`config.mk`:
```
export PLATFORM = ihp-sg13g2
export DESIGN_NAME = vga_timing_gen
export DESIGN_NICKNAME = d
export VERILOG_FILES = /design/src/rtl/vga_timing_gen.sv
export SDC_FILE = /design/constraint.sdc
export NUM_CORES = 1
export LEC_CHECK = 0
export ABC_AREA = 1
export BUFFER_PORTS_ARGS = -buffer_cell sg13g2_buf_2
export CAP_MARGIN = 20
export CORE_MARGIN = 20
export CORE_UTILIZATION = 38
export CTS_BUF_LIST = sg13g2_buf_8
export DETAILED_ROUTE_END_ITERATION = 16
export PLACE_DENSITY_LB_ADDON = 0.1
export SYNTH_ARGS = -nofsm -noshare
export SYNTH_HDL_FRONTEND = slang
export SYNTH_SLANG_ARGS = --single-unit
```
`constraint.sdc`:
```
create_clock -name clk -period 2.43 [get_ports clk]
set_input_delay 0.243 -clock clk [delete_from_list [all_inputs] [get_ports clk]]
set_output_delay 0.243 -clock clk [all_outputs]
set_load 0.05 [all_outputs]
```
`src/rtl/vga_timing_gen.sv`:
```
// Programmable VGA raster timing generator with a pixel-source request port,
// a latency-matched control pipeline, frame-synchronous test patterns and
// registered sync/colour outputs.
module vga_timing_gen #(
    parameter int unsigned H_ACTIVE = 640,
    parameter int unsigned H_FP     = 16,
    parameter int unsigned H_SYNC   = 96,
    parameter int unsigned H_BP     = 48,
    parameter int unsigned V_ACTIVE = 480,
    parameter int unsigned V_FP     = 10,
    parameter int unsigned V_SYNC   = 2,
    parameter int unsigned V_BP     = 33,
    parameter int unsigned HS_POL   = 0,
    parameter int unsigned VS_POL   = 0,
    parameter int unsigned COLOR_W  = 4,
    parameter int unsigned LATENCY  = 1
) (
    input  logic               clk,
    input  logic               reset,
    input  logic [1:0]         mode,
    input  logic [COLOR_W-1:0] R_in,
    input  logic [COLOR_W-1:0] G_in,
    input  logic [COLOR_W-1:0] B_in,
    output logic [10:0]        x,
    output logic [9:0]         y,
    output logic               req,
    output logic               hsync,
    output logic               vsync,
    output logic [COLOR_W-1:0] R,
    output logic [COLOR_W-1:0] G,
    output logic [COLOR_W-1:0] B,
    output logic               de,
    output logic               frame_start,
    output logic               line_start
);

    localparam int unsigned H_TOTAL  = H_ACTIVE + H_FP + H_SYNC + H_BP;
    localparam int unsigned V_TOTAL  = V_ACTIVE + V_FP + V_SYNC + V_BP;
    localparam int unsigned HS_START = H_ACTIVE + H_FP;
    localparam int unsigned HS_END   = HS_START + H_SYNC;
    localparam int unsigned VS_START = V_ACTIVE + V_FP;
    localparam int unsigned VS_END   = VS_START + V_SYNC;
    localparam logic        HS_ON    = 1'(HS_POL);
    localparam logic        VS_ON    = 1'(VS_POL);

    // Per-pixel control word carried alongside the pixel-source latency.
    typedef struct packed {
        logic       hs;
        logic       vs;
        logic       de;
        logic       fs;
        logic       ls;
        logic [2:0] bar;
    } ctrl_t;

    logic [10:0] hcount_q, hcount_d;
    logic [9:0]  vcount_q, vcount_d;
    logic [1:0]  mode_reg_q, mode_reg_d;
    logic        req_q, req_d;

    ctrl_t ctrl0;
    ctrl_t tap_ctrl;

    logic               hsync_q, hsync_d;
    logic               vsync_q, vsync_d;
    logic               de_q, de_d;
    logic               fs_q, fs_d;
    logic               ls_q, ls_d;
    logic [COLOR_W-1:0] r_q, r_d;
    logic [COLOR_W-1:0] g_q, g_d;
    logic [COLOR_W-1:0] b_q, b_d;

    // Raster counters, frame-boundary mode capture and registered request flag.
    always_comb begin
        hcount_d   = hcount_q + 11'd1;
        vcount_d   = vcount_q;
        mode_reg_d = mode_reg_q;
        if (hcount_q == 11'(H_TOTAL - 1)) begin
            hcount_d = '0;
            vcount_d = (vcount_q == 10'(V_TOTAL - 1)) ? '0 : vcount_q + 10'd1;
        end
        if ((hcount_q == '0) && (vcount_q == '0)) begin
            mode_reg_d = mode;
        end
        req_d = (hcount_d < 11'(H_ACTIVE)) && (vcount_d < 10'(V_ACTIVE));
    end

    // Counter state; reset parks the raster on pixel (0,0) in black mode.
    always_ff @(posedge clk) begin
        if (reset) begin
            hcount_q   <= '0;
            vcount_q   <= '0;
            mode_reg_q <= 2'd2;
            req_q      <= 1'b1;
        end else begin
            hcount_q   <= hcount_d;
            vcount_q   <= vcount_d;
            mode_reg_q <= mode_reg_d;
            req_q      <= req_d;
        end
    end

    // Stage-0 controls decoded from the live counters.
    always_comb begin
        ctrl0     = '0;
        ctrl0.hs  = (hcount_q >= 11'(HS_START)) && (hcount_q < 11'(HS_END));
        ctrl0.vs  = (vcount_q >= 10'(VS_START)) && (vcount_q < 10'(VS_END));
        ctrl0.de  = (hcount_q < 11'(H_ACTIVE)) && (vcount_q < 10'(V_ACTIVE));
        ctrl0.fs  = (hcount_q == '0) && (vcount_q == '0);
        ctrl0.ls  = (hcount_q == '0);
        ctrl0.bar = '0;
        for (int k = 1; k < 8; k++) begin
            if (hcount_q >= 11'((k * H_ACTIVE) / 8)) begin
                ctrl0.bar = 3'(k);
            end
        end
    end

    generate
        if (LATENCY == 0) begin : g_nodelay
            assign tap_ctrl = ctrl0;
        end else begin : g_delay
            ctrl_t pipe_q [LATENCY];
            ctrl_t pipe_d [LATENCY];

            // Shift controls one stage per clock to match the pixel source.
            always_comb begin
                pipe_d[0] = ctrl0;
                for (int i = 1; i < int'(LATENCY); i++) begin
                    pipe_d[i] = pipe_q[i-1];
                end
            end

            // Delay-line registers; reset flushes every stage to inactive.
            always_ff @(posedge clk) begin
                for (int i = 0; i < int'(LATENCY); i++) begin
                    pipe_q[i] <= reset ? ctrl_t'('0) : pipe_d[i];
                end
            end

            assign tap_ctrl = pipe_q[LATENCY-1];
        end
    endgenerate

    // Output-stage colour select and sync polarity.
    always_comb begin
        hsync_d = tap_ctrl.hs ? HS_ON : ~HS_ON;
        vsync_d = tap_ctrl.vs ? VS_ON : ~VS_ON;
        de_d    = tap_ctrl.de;
        fs_d    = tap_ctrl.fs;
        ls_d    = tap_ctrl.ls;
        r_d     = '0;
        g_d     = '0;
        b_d     = '0;
        if (tap_ctrl.de) begin
            case (mode_reg_q)
                2'd0: begin
                    r_d = R_in;
                    g_d = G_in;
                    b_d = B_in;
                end
                2'd1: begin
                    // Bar order white..black maps to inverted index bits.
                    r_d = {COLOR_W{~tap_ctrl.bar[1]}};
                    g_d = {COLOR_W{~tap_ctrl.bar[2]}};
                    b_d = {COLOR_W{~tap_ctrl.bar[0]}};
                end
                default: begin
                    r_d = '0;
                    g_d = '0;
                    b_d = '0;
                end
            endcase
        end
    end

    // Output registers; reset drives idle levels.
    always_ff @(posedge clk) begin
        if (reset) begin
            hsync_q <= ~HS_ON;
            vsync_q <= ~VS_ON;
            de_q    <= 1'b0;
            fs_q    <= 1'b0;
            ls_q    <= 1'b0;
            r_q     <= '0;
            g_q     <= '0;
            b_q     <= '0;
        end else begin
            hsync_q <= hsync_d;
            vsync_q <= vsync_d;
            de_q    <= de_d;
            fs_q    <= fs_d;
            ls_q    <= ls_d;
            r_q     <= r_d;
            g_q     <= g_d;
            b_q     <= b_d;
        end
    end

    assign x           = hcount_q;
    assign y           = vcount_q;
    assign req         = req_q;
    assign hsync       = hsync_q;
    assign vsync       = vsync_q;
    assign de          = de_q;
    assign frame_start = fs_q;
    assign line_start  = ls_q;
    assign R           = r_q;
    assign G           = g_q;
    assign B           = b_q;

endmodule

```
# Word level (Yosys, flattened, before mapping)
# Memories as Yosys holds them, arrays and structs flattened.
# Cells that the tools add are included.
# word_totals
mem_count,1
regBits,41
ram_bits,8
output_inout_bits,39
word_cells,62
input_bits,16
# classes
reduce_logical,9
n_eq_ne,3
bitwise_logic,4
n_addsub,2
muxes,16
order_cmp,15
# memory_table
name,depth,width,read_ports,rd_clocked_by_memory_dff,write_ports,line,source
g_delay.pipe_q,1,8,1,0,1,123,ctrl_t pipe_q [LATENCY];
# op_table
cell,n
">= comparator 11 x 9 -> 1 bit, second input constant",3
"< comparator 11 x 10 -> 1 bit, second input constant",3
"< comparator 10 x 9 -> 1 bit, second input constant",3
case mux 4 bit (2 select lines),3
">= comparator 11 x 10 -> 1 bit, second input constant",2
">= comparator 11 x 8 -> 1 bit, second input constant",2
2-to-1 mux 10 bit,2
2-to-1 mux 3 bit,6
"adder 11 x 1 -> 11 bit, second input constant",1
"== test 11 x 10 -> 1 bit, second input constant",1
">= comparator 11 x 7 -> 1 bit, second input constant",1
logical NOT 11 bit,1
2-to-1 mux 11 bit,1
"adder 10 x 1 -> 10 bit, second input constant",1
"== test 10 bit, second input constant",1
">= comparator 10 x 9 -> 1 bit, second input constant",1
logical NOT 10 bit,1
2-to-1 mux 8 bit,1
logical AND 1 bit,5
inverter 1 bit,4
2-to-1 mux 1 bit,3
"== test 2 x 1 -> 1 bit, second input constant",1
logical NOT 2 bit,1
OR reduction 2 bit,1

# Logic depth before layout (Yosys ltp)
# Gate-level depths: netlist (run 1).
# logic_depth
depth_word,9
mapped_depth,12

# Worst setup path after synthesis (run 1)
# No wires, ideal clock.
# synth_path
path_type,flip-flop to flip-flop
startpoint,reg hcount_q[2] (netlist: x[2])
endpoint,reg req_q (netlist: req)
synth_period_minus_slack_ns,1.260
path_stages_with_launch,9
t_required_ns,2.313
t_arrival_ns,1.143
setup_slack_ns,1.170
path_cell_list,dfrbpq_1 inv_1 nor3_2 nand3_1 nor2_2 xnor2_1 nand2_2 nand2_2 nor2_2
# synth_between
elab_chain_cells,4
word_cells_on_any_way,7
cone_classes,add/sub (1); order compare (2); eq/ne (1); mux (2); reduce/logical (1)
# synth_rtl
element,line,source
"start, declared",56,"logic [10:0] hcount_q, hcount_d;"
"start signal, assigned",96,hcount_q <= hcount_d;
adder 11 x 1 -> 11 bit or == test 11 x 10 -> 1 bit (tied branches),"75, 78",
2-to-1 mux 11 bit or 2-to-1 mux 10 bit (tied branches),78,if (hcount_q == 11'(H_TOTAL - 1)) begin
< comparator 11 x 10 -> 1 bit or < comparator 10 x 9 -> 1 bit (tied branches),85,req_d = (hcount_d < 11'(H_ACTIVE)) && (vcount_d < 10'(V_ACTIVE));
logical AND 1 bit *,85,
"end signal, assigned",99,req_q <= req_d;
"end, declared",59,"logic req_q, req_d;"
# Mark *: on every way between the ends. The rest lies on a longest branch, timed or not.
# A chain may end at the register's enable or synchronous reset.

# Worst setup path in the final report (run 1)
# layout_path
startpoint,reg hcount_q[8] (netlist: x[8])
endpoint,reg mode_reg_q[0]
# layout_between
elab_chain_cells,2
# layout_rtl
element,line,source
logical NOT 11 bit,82,if ((hcount_q == '0) && (vcount_q == '0)) begin
logical AND 1 bit,82,
"end signal, assigned",98,mode_reg_q <= mode_reg_d;
"end, declared",58,"logic [1:0] mode_reg_q, mode_reg_d;"
# Every way passes these cells.

==> results of run 1 <==
-- where the power goes --
group	switching (W)	internal, W
Clock	0.000206	0.000281
Combinational	0.0000504	0.0000218
Sequential	0.00000558	0.00110
Total	0.000262	0.00140
-- final cells by class --
| type | instances | area (um^2) |
|---|---|---|
| repair buffers | 60 | 533 |
| tie cells | 49 | 356 |
| inverters | 30 | 165 |
| flip-flops and latches | 49 | 2400 |
| clock buffers | 9 | 212 |
| multi-input cells | 182 | 1540 |
| fillers | 623 | 4990 |
| clock inverters | 7 | 38.1 |
-- registers in the layout (all words and copies together), names as in the netlist, 2 cells and up --
register / flops
x: 11
y: 10
g_delay.pipe_q: 8
B: 4
G: 4
R: 4
mode_reg_q: 2
-- final timing paths --
path	start	to	depth (start not counted)
worst max-delay path	x[8]	mode_reg_q[0]	6
worst min-delay path	g_delay.pipe_q[0][7]	hsync	1
worst max register to register	x[8]	mode_reg_q[0]	6
worst min register to register	g_delay.pipe_q[0][7]	hsync	1
-- layout by cell type, fill, tap and decap left out --
cell       n
tiehi     49
nand2b_1   2
a21oi_1   22
dfrbpq_1  49
xnor2_1    2
inv_2      1
buf_8      9
nand2_2    5
o21ai_1    4
nor2_2     3
and3_1     1
nor4_1     2
nor2_1    37
nor2b_1    3
buf_1      6
and2_1     3
nand3_1   20
inv_1     36
nand2_1   54
nor3_1    18
nand3b_1   3
nand4_1    2
nor3_2     1
buf_2     54
-- critical path: stages (launching register included) --
cell and delay, ns:
dfrbpq_1 0.24, inv_1 0.13, nand2_1 0.13, nor3_1 0.24, nand3_1 0.26, o21ai_1 0.15, a21oi_1 0.05
-- cell families (layout without fill, tap and decap cells) --
group	Yosys count	in the layout	share of synthesized area
AO/OA/AOI/OAI	26	26	0.0569
XOR/XNOR	2	2	0.00701
buffers and inverters	34	106	0.0469
flip-flops	49	49	0.580
other	1	49	0.00175
AND/OR/NAND/NOR	154	154	0.308
-- stage by stage --
stage               cells  cell area [um^2]  worst slack, ns
CTS                   386              5250             1.09
detailed placement    370              5000             1.11
global route          386              5250            0.957
global placement      370              5000             1.13
floorplan             314              4490             1.17
finish                386              5250             1.10
-- metal layers --
layer / vias to the layer above / track usage
Metal1: 1080 / -
Metal4: 0 / 0
Metal2: 837 / 0.134
Metal5: - / 0
Metal3: 20 / 0.0847
==> run_results.csv, run 1 <==
group,metric,value,unit
routing,top_layer,"Metal4",
synthesis,synth_area_leaders,"dfrbpq_1 (58%), nand2_1 (9.5%), nor2_1 (6.5%)",
final_layout,utilization,0.512,
die,core,10200,um^2
clocking,cts_sinks,49,
clocking,cts-root-buf,"buf_8",
synthesis,yosys.area.top_type_share,0.580,
power_and_ir_drop,p_total,0.00167,W
routing,first_pass_iters,4,
synthesis,syn-cell-area,4140,um^2
timing,slew-limit-headroom,0.898,
global_route,grt-ovfl-total,0,
setup_path,cp-start-kind,"flop",
setup_path,critPathCaptureType,"flop",
timing,period_needed,1.33,ns
power_and_ir_drop,power.density,318,nW/um^2
timing,worst_slew_pin_slew,0.256,ns
routing,drtIter0Drc,102,
synthesis,synth-seq-cells,49,
global_route,grt_use_total,0.0532,
routing,routed_wl,7800,um
status,status,"completed",
timing,hold_ws,0.248,ns
synthesis,ys_seq_area_frac,0.580,
clocking,post-cts-setup-buffer-count,0,
die,ios,55,
synthesis,synth_cell_types,22,
place,io_buffers,54,
routing,ant_nets,0,
global_route,antenna_found_initial,0,
routing,dr_wl_metal3,3530,um
global_route,grt_pass1_wl,12400,um
clocking,holdBufCountCts,0,
clocking,cts-buffers-inserted,9,
clocking,cts_resized,0,
clocking,clkTransAtPathRegs,0.03,ns
flow_run,max_cap_viol_count,0,
synthesis,avgSynthCellArea,15.6,um^2
synthesis,netlist_instances,266,
setup_path,crit_required,2.48,ns
routing,drc_errors,0,
final_layout,drive_gt1_frac,0.189,
place,gp_congestion,0.525,
hold_path,worstHoldPathType,"reg2reg",
clocking,cts_htree_levels,3,
final_layout,n_antenna_cell,0,
clocking,cts_tree,"built",
timing,rsz0062_at_grt,"false",
setup_path,crit_fanout,7,
synthesis,ys_warn_count,1,
timing,fmax,752,MHz
power_and_ir_drop,cellLeakagePower,328,nW
die,rows,26,
synthesis,yosysMostFrequentCell,"nand2_1",
global_route,grt_pass1_vias,2029,
global_route,grt_start_max_net_pins,9,
setup_path,r2r_slack,1.10,ns
timing,final_max_slew_viol_count,0,
timing,setup-tns-final,0,ns
timing,setup_viol,0,
clocking,cts.path.max_buffers,2,
timing,clock_skew,0.00406,ns
routing,routedWlPerCell,20.2,um
final_layout,nNetsFinal,397,
setup_path,cp.arrival,1.38,ns
routing,vias,1937,
synthesis,synth_top_cell_by_area,"dfrbpq_1",
timing,period_share,0.547,
die,die-width,144,um
die,initial_core_util,0.405,
die,taps,0,
synthesis,synthFlopType,"dfrbpq_1",
routing,via_per_inst,5.02,
routing,metal2Wirelength,4190,um
die,die-area,20900,um^2
final_layout,area_delta_synth_final,26.6,%
routing,routed-wl-metal4,80,um
timing,hold_viol,0,
power_and_ir_drop,peakVddDrop,0.00274,V
setup_path,crit_type,"reg2reg",
timing,drv_fanout,0,
clocking,clkLatencyLatePin,0.17,ns
die,die_h,144,um
place,dp_hpwl,6270,um
synthesis,synth_commonest_cells,"nand2_1 (54), dfrbpq_1 (49), nor2_1 (37)",
No activity file was read; power rests on OpenSTA's default activity.
==> run 2, diff against run 1 <==
- clock period: 2.43 -> 1.1 ns (I/O delays scaled with it)
==> run 2 against run 1 <==
  * The run now ends with negative setup slack unresolved
  * Register-to-register slack worse by 1.1 ns
  * Critical path depth up 3
  * Cell count up 11%
  * Core utilization up 4.1 points
  * First-iteration DRC count down 11%
  * Clock power up 120%
  * Maximum frequency up 21%
  * Critical path type unchanged
  * Largest cell class unchanged
==> run_results.csv, run 2 (synthesis gave the netlist of run 1 again) <==
group,metric,value,unit
global_route,grt_start_max_net_pins,9,
clocking,cts.path.max_buffers,2,
hold_path,hp-start,"B_in[2]",
place,dp_hpwl,6500,um
die,die-width,144,um
die,ios,55,
routing,ant_nets,0,
setup_path,cp-start-kind,"flop",
timing,setup_slack,-0.000291,ns
timing,clock_skew,0.00472,ns
hold_path,worstHoldPathType,"in2reg",
clocking,cts_htree_levels,3,
status,status,"finished with violations",
setup_path,crit_required,1.15,ns
die,taps,0,
routing,drc_errors,0,
routing,vias,2046,
clocking,cts_tree,"built",
power_and_ir_drop,p_total,0.00370,W
final_layout,final_common_cell,"buf_2",
power_and_ir_drop,p_int,0.00312,W
clocking,clkLatencyLatePin,0.18,ns
hold_path,min_to,"B[2]",
setup_path,reg2reg_depth,9,
timing,fmax,909,MHz
final_layout,n_antenna_cell,0,
setup_path,r2r-start,"x[0]",
die,core,10200,um^2
power_and_ir_drop,pwr-share-seq,0.660,
final_layout,nFillCells,626,
timing,worst_slew_pin_slew,0.201,ns
power_and_ir_drop,power_frac_comb,0.048,
final_layout,utilization,0.554,
power_and_ir_drop,swShare,0.159,
routing,first_pass_iters,4,
clocking,cts-buffers-inserted,9,
power_and_ir_drop,peakVddDrop,0.00994,V
global_route,antenna_found_initial,0,
clocking,cts-root-buf,"buf_8",
routing,via_per_inst,4.78,
global_route,grt-ovfl-total,0,
timing,hold_viol,0,
setup_path,crit_fanout,5,
setup_path,crit_type,"reg2reg",
final_layout,area_delta_synth_final,36.8,%
timing,final_max_slew_viol_count,0,
status,failed_checks,"negative setup slack",
clocking,cts_sinks,49,
global_route,grt_use_total,0.0550,
final_layout,largest_register_ffs,11,
timing,drv_fanout,0,
timing,setup_viol,1,
die,die_h,144,um
setup_path,r2r_slack,-0.0003,ns
final_layout,drive_gt1_frac,0.241,
place,io_buffers,54,
power_and_ir_drop,cellLeakagePower,302,nW
routing,routed_wl,8110,um
die,initial_core_util,0.405,
place,dp_slack,-0.0475,ns
final_layout,nNetsFinal,439,
flow_run,max_cap_viol_count,0,
power_and_ir_drop,power.switching,0.000587,W
die,rows,26,
routing,drtIter0Drc,91,
clocking,clkTransAtPathRegs,0.03,ns
power_and_ir_drop,power.density,653,nW/um^2
place,gp_congestion,0.525,
setup_path,critPathCaptureType,"flop",
clocking,holdBufCountCts,0,
final_layout,final_cell_mix,"buf_2 (58), nand2_1 (51), tiehi (49), buf_1 (42), dfrbpq_1 (40)",
power_and_ir_drop,pwr-share-clk,0.292,
timing,period_needed,1.10,ns
setup_path,cp.arrival,1.15,ns
timing,rsz0062_at_grt,"true",
setup_path,r2r_end,"y[7]",
timing,period_share,1.00,
die,die-area,20900,um^2
routing,routedWlPerCell,18.9,um
hold_path,min_path_cells,3,
timing,slew-limit-headroom,0.920,
global_route,grt_pass1_vias,2239,
global_route,grt_pass1_wl,12900,um
-- run 2: metal layers --
layer,track usage,vias to the layer above,wire length [um]
Metal5,0,-,0
Metal1,-,1168,-
Metal2,0.134,853,4390
Metal3,0.0907,25,3590
Metal4,0,0,125
-- run 2: timing repair --
item / in CTS / in global routing
gates resized for setup: 2 / 16
endpoints found under the setup margin: 6 / 18
pin swaps: 1 / 5
setup buffers: 3 / 5
-- run 2: how the worst max path moves through the flow --
stage | depth (start not counted) | from | to
2_1_floorplan | 8 | x[1] | req
3_3_place_gp | 10 | x[1] | req
3_5_place_dp | 9 | x[6] | req
4_1_cts | 9 | x[6] | y[7]
5_1_grt | 10 | x[0] | req
6_report | 9 | x[0] | y[7]
-- run 2: layout make-up --
| class | instances | area, um^2 | area share |
|---|---|---|---|
| Multi-Input combinational cell | 182 | 1600 | 0.283 |
| Sequential cell | 49 | 2420 | 0.427 |
| Tie cell | 49 | 356 | 0.0628 |
| Inverter | 30 | 172 | 0.0304 |
| Timing Repair Buffer | 102 | 869 | 0.153 |
| Clock buffer | 9 | 212 | 0.0375 |
| Clock inverter | 7 | 38.1 | 0.00672 |
-- run 2: per-stage QoR --
step           instances  setup TNS [ns]  hold WS, ns  area [um^2]
2_1_floorplan        314          -0.203        0.169         4510
3_3_place_gp         405         -0.0118        0.239         5270
3_5_place_dp         405         -0.0930        0.242         5270
4_1_cts              424               0        0.102         5560
5_1_grt              428          -0.619        0.109         5670
6_report             428       -0.000291        0.116         5670
-- run 2: power by group through the flow --
stage	combinational, W	sequential (W)	clock (W)
global route	0.000196	0.00245	0.00118
global placement	0.000170	0.00247	0
finish	0.000176	0.00245	0.00108
floorplan	0.0000752	0.00250	0
CTS	0.000170	0.00245	0.00112
detailed placement	0.000170	0.00247	0
-- run 2: worst max-delay path, stage by stage, from the launching register on --
cell and delay (ns):
dfrbpq_2 0.19, nand2_2 0.05, nor3_2 0.17, buf_1 0.11
nand3_1 0.08, buf_4 0.11, nor2_2 0.06, and2_1 0.12
nor2_1 0.04, nor2_1 0.05
==> run 3, diff against run 2 <==
- BUFFER_PORTS_ARGS: -buffer_cell sg13g2_buf_2 -> -buffer_cell sg13g2_buf_4
==> run 3 against run 2 <==
  * The flow still finishes with violations (negative setup slack)
  * Clock skew hardly changed
  * Sequential power barely moved
  * Global-route usage increased by 0.23 points
  * Via count increased by 5.0%
  * Sequential share of layout area down 2.7 points
  * Maximum frequency is 0.45% lower
  * Worst hold slack worse by 0.017 ns
  * Core utilization up 3.9 points
  * Critical endpoint is now req
  * Highest routed layer unchanged
==> run_results.csv, run 3 (synthesis gave the netlist of run 1 again) <==
group,metric,value,unit
status,status,"finished with violations",
status,failed_checks,"negative setup slack",
clocking,clkTransAtPathRegs,0.03,ns
die,ios,55,
place,place_area,5540,um^2
final_layout,design_area,6060,um^2
clocking,cts_sinks,49,
timing,rsz0062_at_grt,"true",
global_route,grt_use_total,0.0573,
final_layout,nFillCells,575,
timing,period_needed,1.11,ns
die,die_h,144,um
setup_path,crit_fanout,5,
clocking,cts-buffers-inserted,9,
die,die-area,20900,um^2
final_layout,largest_register_ffs,11,
routing,first_pass_iters,4,
setup_path,critPathCaptureType,"flop",
final_layout,drive_gt1_frac,0.300,
final_layout,layout.cells.non_filler,430,
setup_path,cp-start-kind,"flop",
die,die-width,144,um
setup_path,crit_chain,"nand2_2 -> nor3_2 -> buf_2 -> nand2_2 -> buf_8 -> nand2_2 -> nor2_2 -> nand3_1 -> nand2_1 -> nor2_2",
routing,via_per_inst,5.00,
routing,ant_nets,0,
place,dp_slack,-0.0385,ns
setup_path,cpMostUsedCell,"nand2_2",
global_route,antenna_found_initial,0,
hold_path,worstHoldPathType,"in2reg",
routing,routed_wl,8540,um
timing,worst_slew_pin_slew,0.197,ns
final_layout,final_cell_mix,"buf_4 (56), tiehi (49), nand2_1 (44), dfrbpq_1 (38), buf_1 (38)",
setup_path,max_stage_delay,0.19,ns
die,taps,0,
timing,hold_viol,0,
global_route,grt_start_max_net_pins,9,
clocking,clkLatencyLatePin,0.17,ns
timing,fmax,905,MHz
setup_path,crit_type,"reg2reg",
routing,drtIter0Drc,154,
die,initial_core_util,0.405,
place,dp_hpwl,6560,um
routing,vias,2149,
final_layout,n_antenna_cell,0,
timing,drv_fanout,0,
die,core,10200,um^2
timing,final_max_slew_viol_count,0,
flow_run,max_cap_viol_count,0,
clocking,cts.path.max_buffers,2,
timing,clock_skew,0.00427,ns
timing,setup_viol,2,
final_layout,final_common_cell,"buf_4",
setup_path,cp.arrival,1.16,ns
power_and_ir_drop,cellLeakagePower,295,nW
clocking,cts-root-buf,"buf_8",
timing,period_share,1.00,
final_layout,area_delta_synth_final,46.4,%
clocking,cts_htree_levels,3,
final_layout,nNetsFinal,441,
place,gp_congestion,0.525,
setup_path,slowest_stage,"dfrbpq_2",
timing,slew-limit-headroom,0.922,
timing,setup-tns-final,-0.00764,ns
power_and_ir_drop,peakVddDrop,0.00679,V
timing,setup_slack,-0.00529,ns
power_and_ir_drop,power.density,616,nW/um^2
routing,drc_errors,0,
place,io_buffers,54,
die,rows,26,
place,dp_cells,402,
global_route,grt_pass1_vias,2244,
global_route,grt_pass1_wl,13600,um
clocking,cts_tree,"built",
setup_path,crit_required,1.16,ns
global_route,grt-ovfl-total,0,
routing,routedWlPerCell,19.8,um
run 3: changes by cell type in the layout (fill, tap and decap cells not counted), moves of 2 or more:
cell / previous run / this run
nor2_2: 5 / 11
nand2_1: 51 / 44
inv_1: 32 / 29
buf_2: 58 / 9
buf_4: 1 / 56
dfrbpq_1: 40 / 38
inv_2: 5 / 7
dfrbpq_2: 9 / 11
buf_1: 42 / 38
nand2_2: 8 / 15
nor2_1: 35 / 29
run 3: routing by layer:
layer | GRT usage | routed length (um)
Metal4 | 0 | 136
Metal2 | 0.145 | 4590
Metal5 | 0 | 0
Metal3 | 0.0907 | 3810
run 3: what timing repair did:
action,4_1_cts,5_1_grt
pin swaps,4,16
setup endpoints to repair,6,21
setup buffers,4,8
hold buffers,0,0
gates resized for setup,4,40
run 3: layout make-up:
type                    instances  area [um^2]  share of cell area
repair buffers                104         1190               0.197
multi-input cells             182         1660               0.274
inverters                      30          181              0.0299
clock inverters                 7         38.1             0.00628
flip-flops and latches         49         2420               0.399
tie cells                      49          356              0.0586
clock buffers                   9          212              0.0350
run 3: critical path, delay by kind of cell, from the launching register on:
kind	cells	cell delay [ns]
flops	1	0.19
buf+inv	2	0.24
simple gates	8	0.55
run 3: path summary, 6_finish.rpt:
| path | from | to | slack, ns | cells after the start |
|---|---|---|---|---|
| min | reset | line_start | 0.1 | 2 |
| max reg2reg | x[1] | req | -0.005 | 10 |
| min reg2reg | g_delay.pipe_q[0][7] | hsync | 0.25 | 1 |
| max | x[1] | req | -0.005 | 10 |
run 3: power by group:
group / switching, W / internal [W]
registers: 0.0000120 / 0.00243
logic: 0.000118 / 0.0000777
clock network: 0.000468 / 0.000622
total: 0.000599 / 0.00313
run 3: per-stage QoR:
step | util | power (W) | hold WS [ns]
3_5_place_dp | 0.541 | 0.00266 | 0.243
3_3_place_gp | 0.541 | 0.00266 | 0.239
4_1_cts | 0.571 | 0.00376 | 0.0979
2_1_floorplan | - | 0.00257 | 0.169
6_report | 0.592 | 0.00373 | 0.0993
5_1_grt | 0.592 | 0.00385 | 0.101
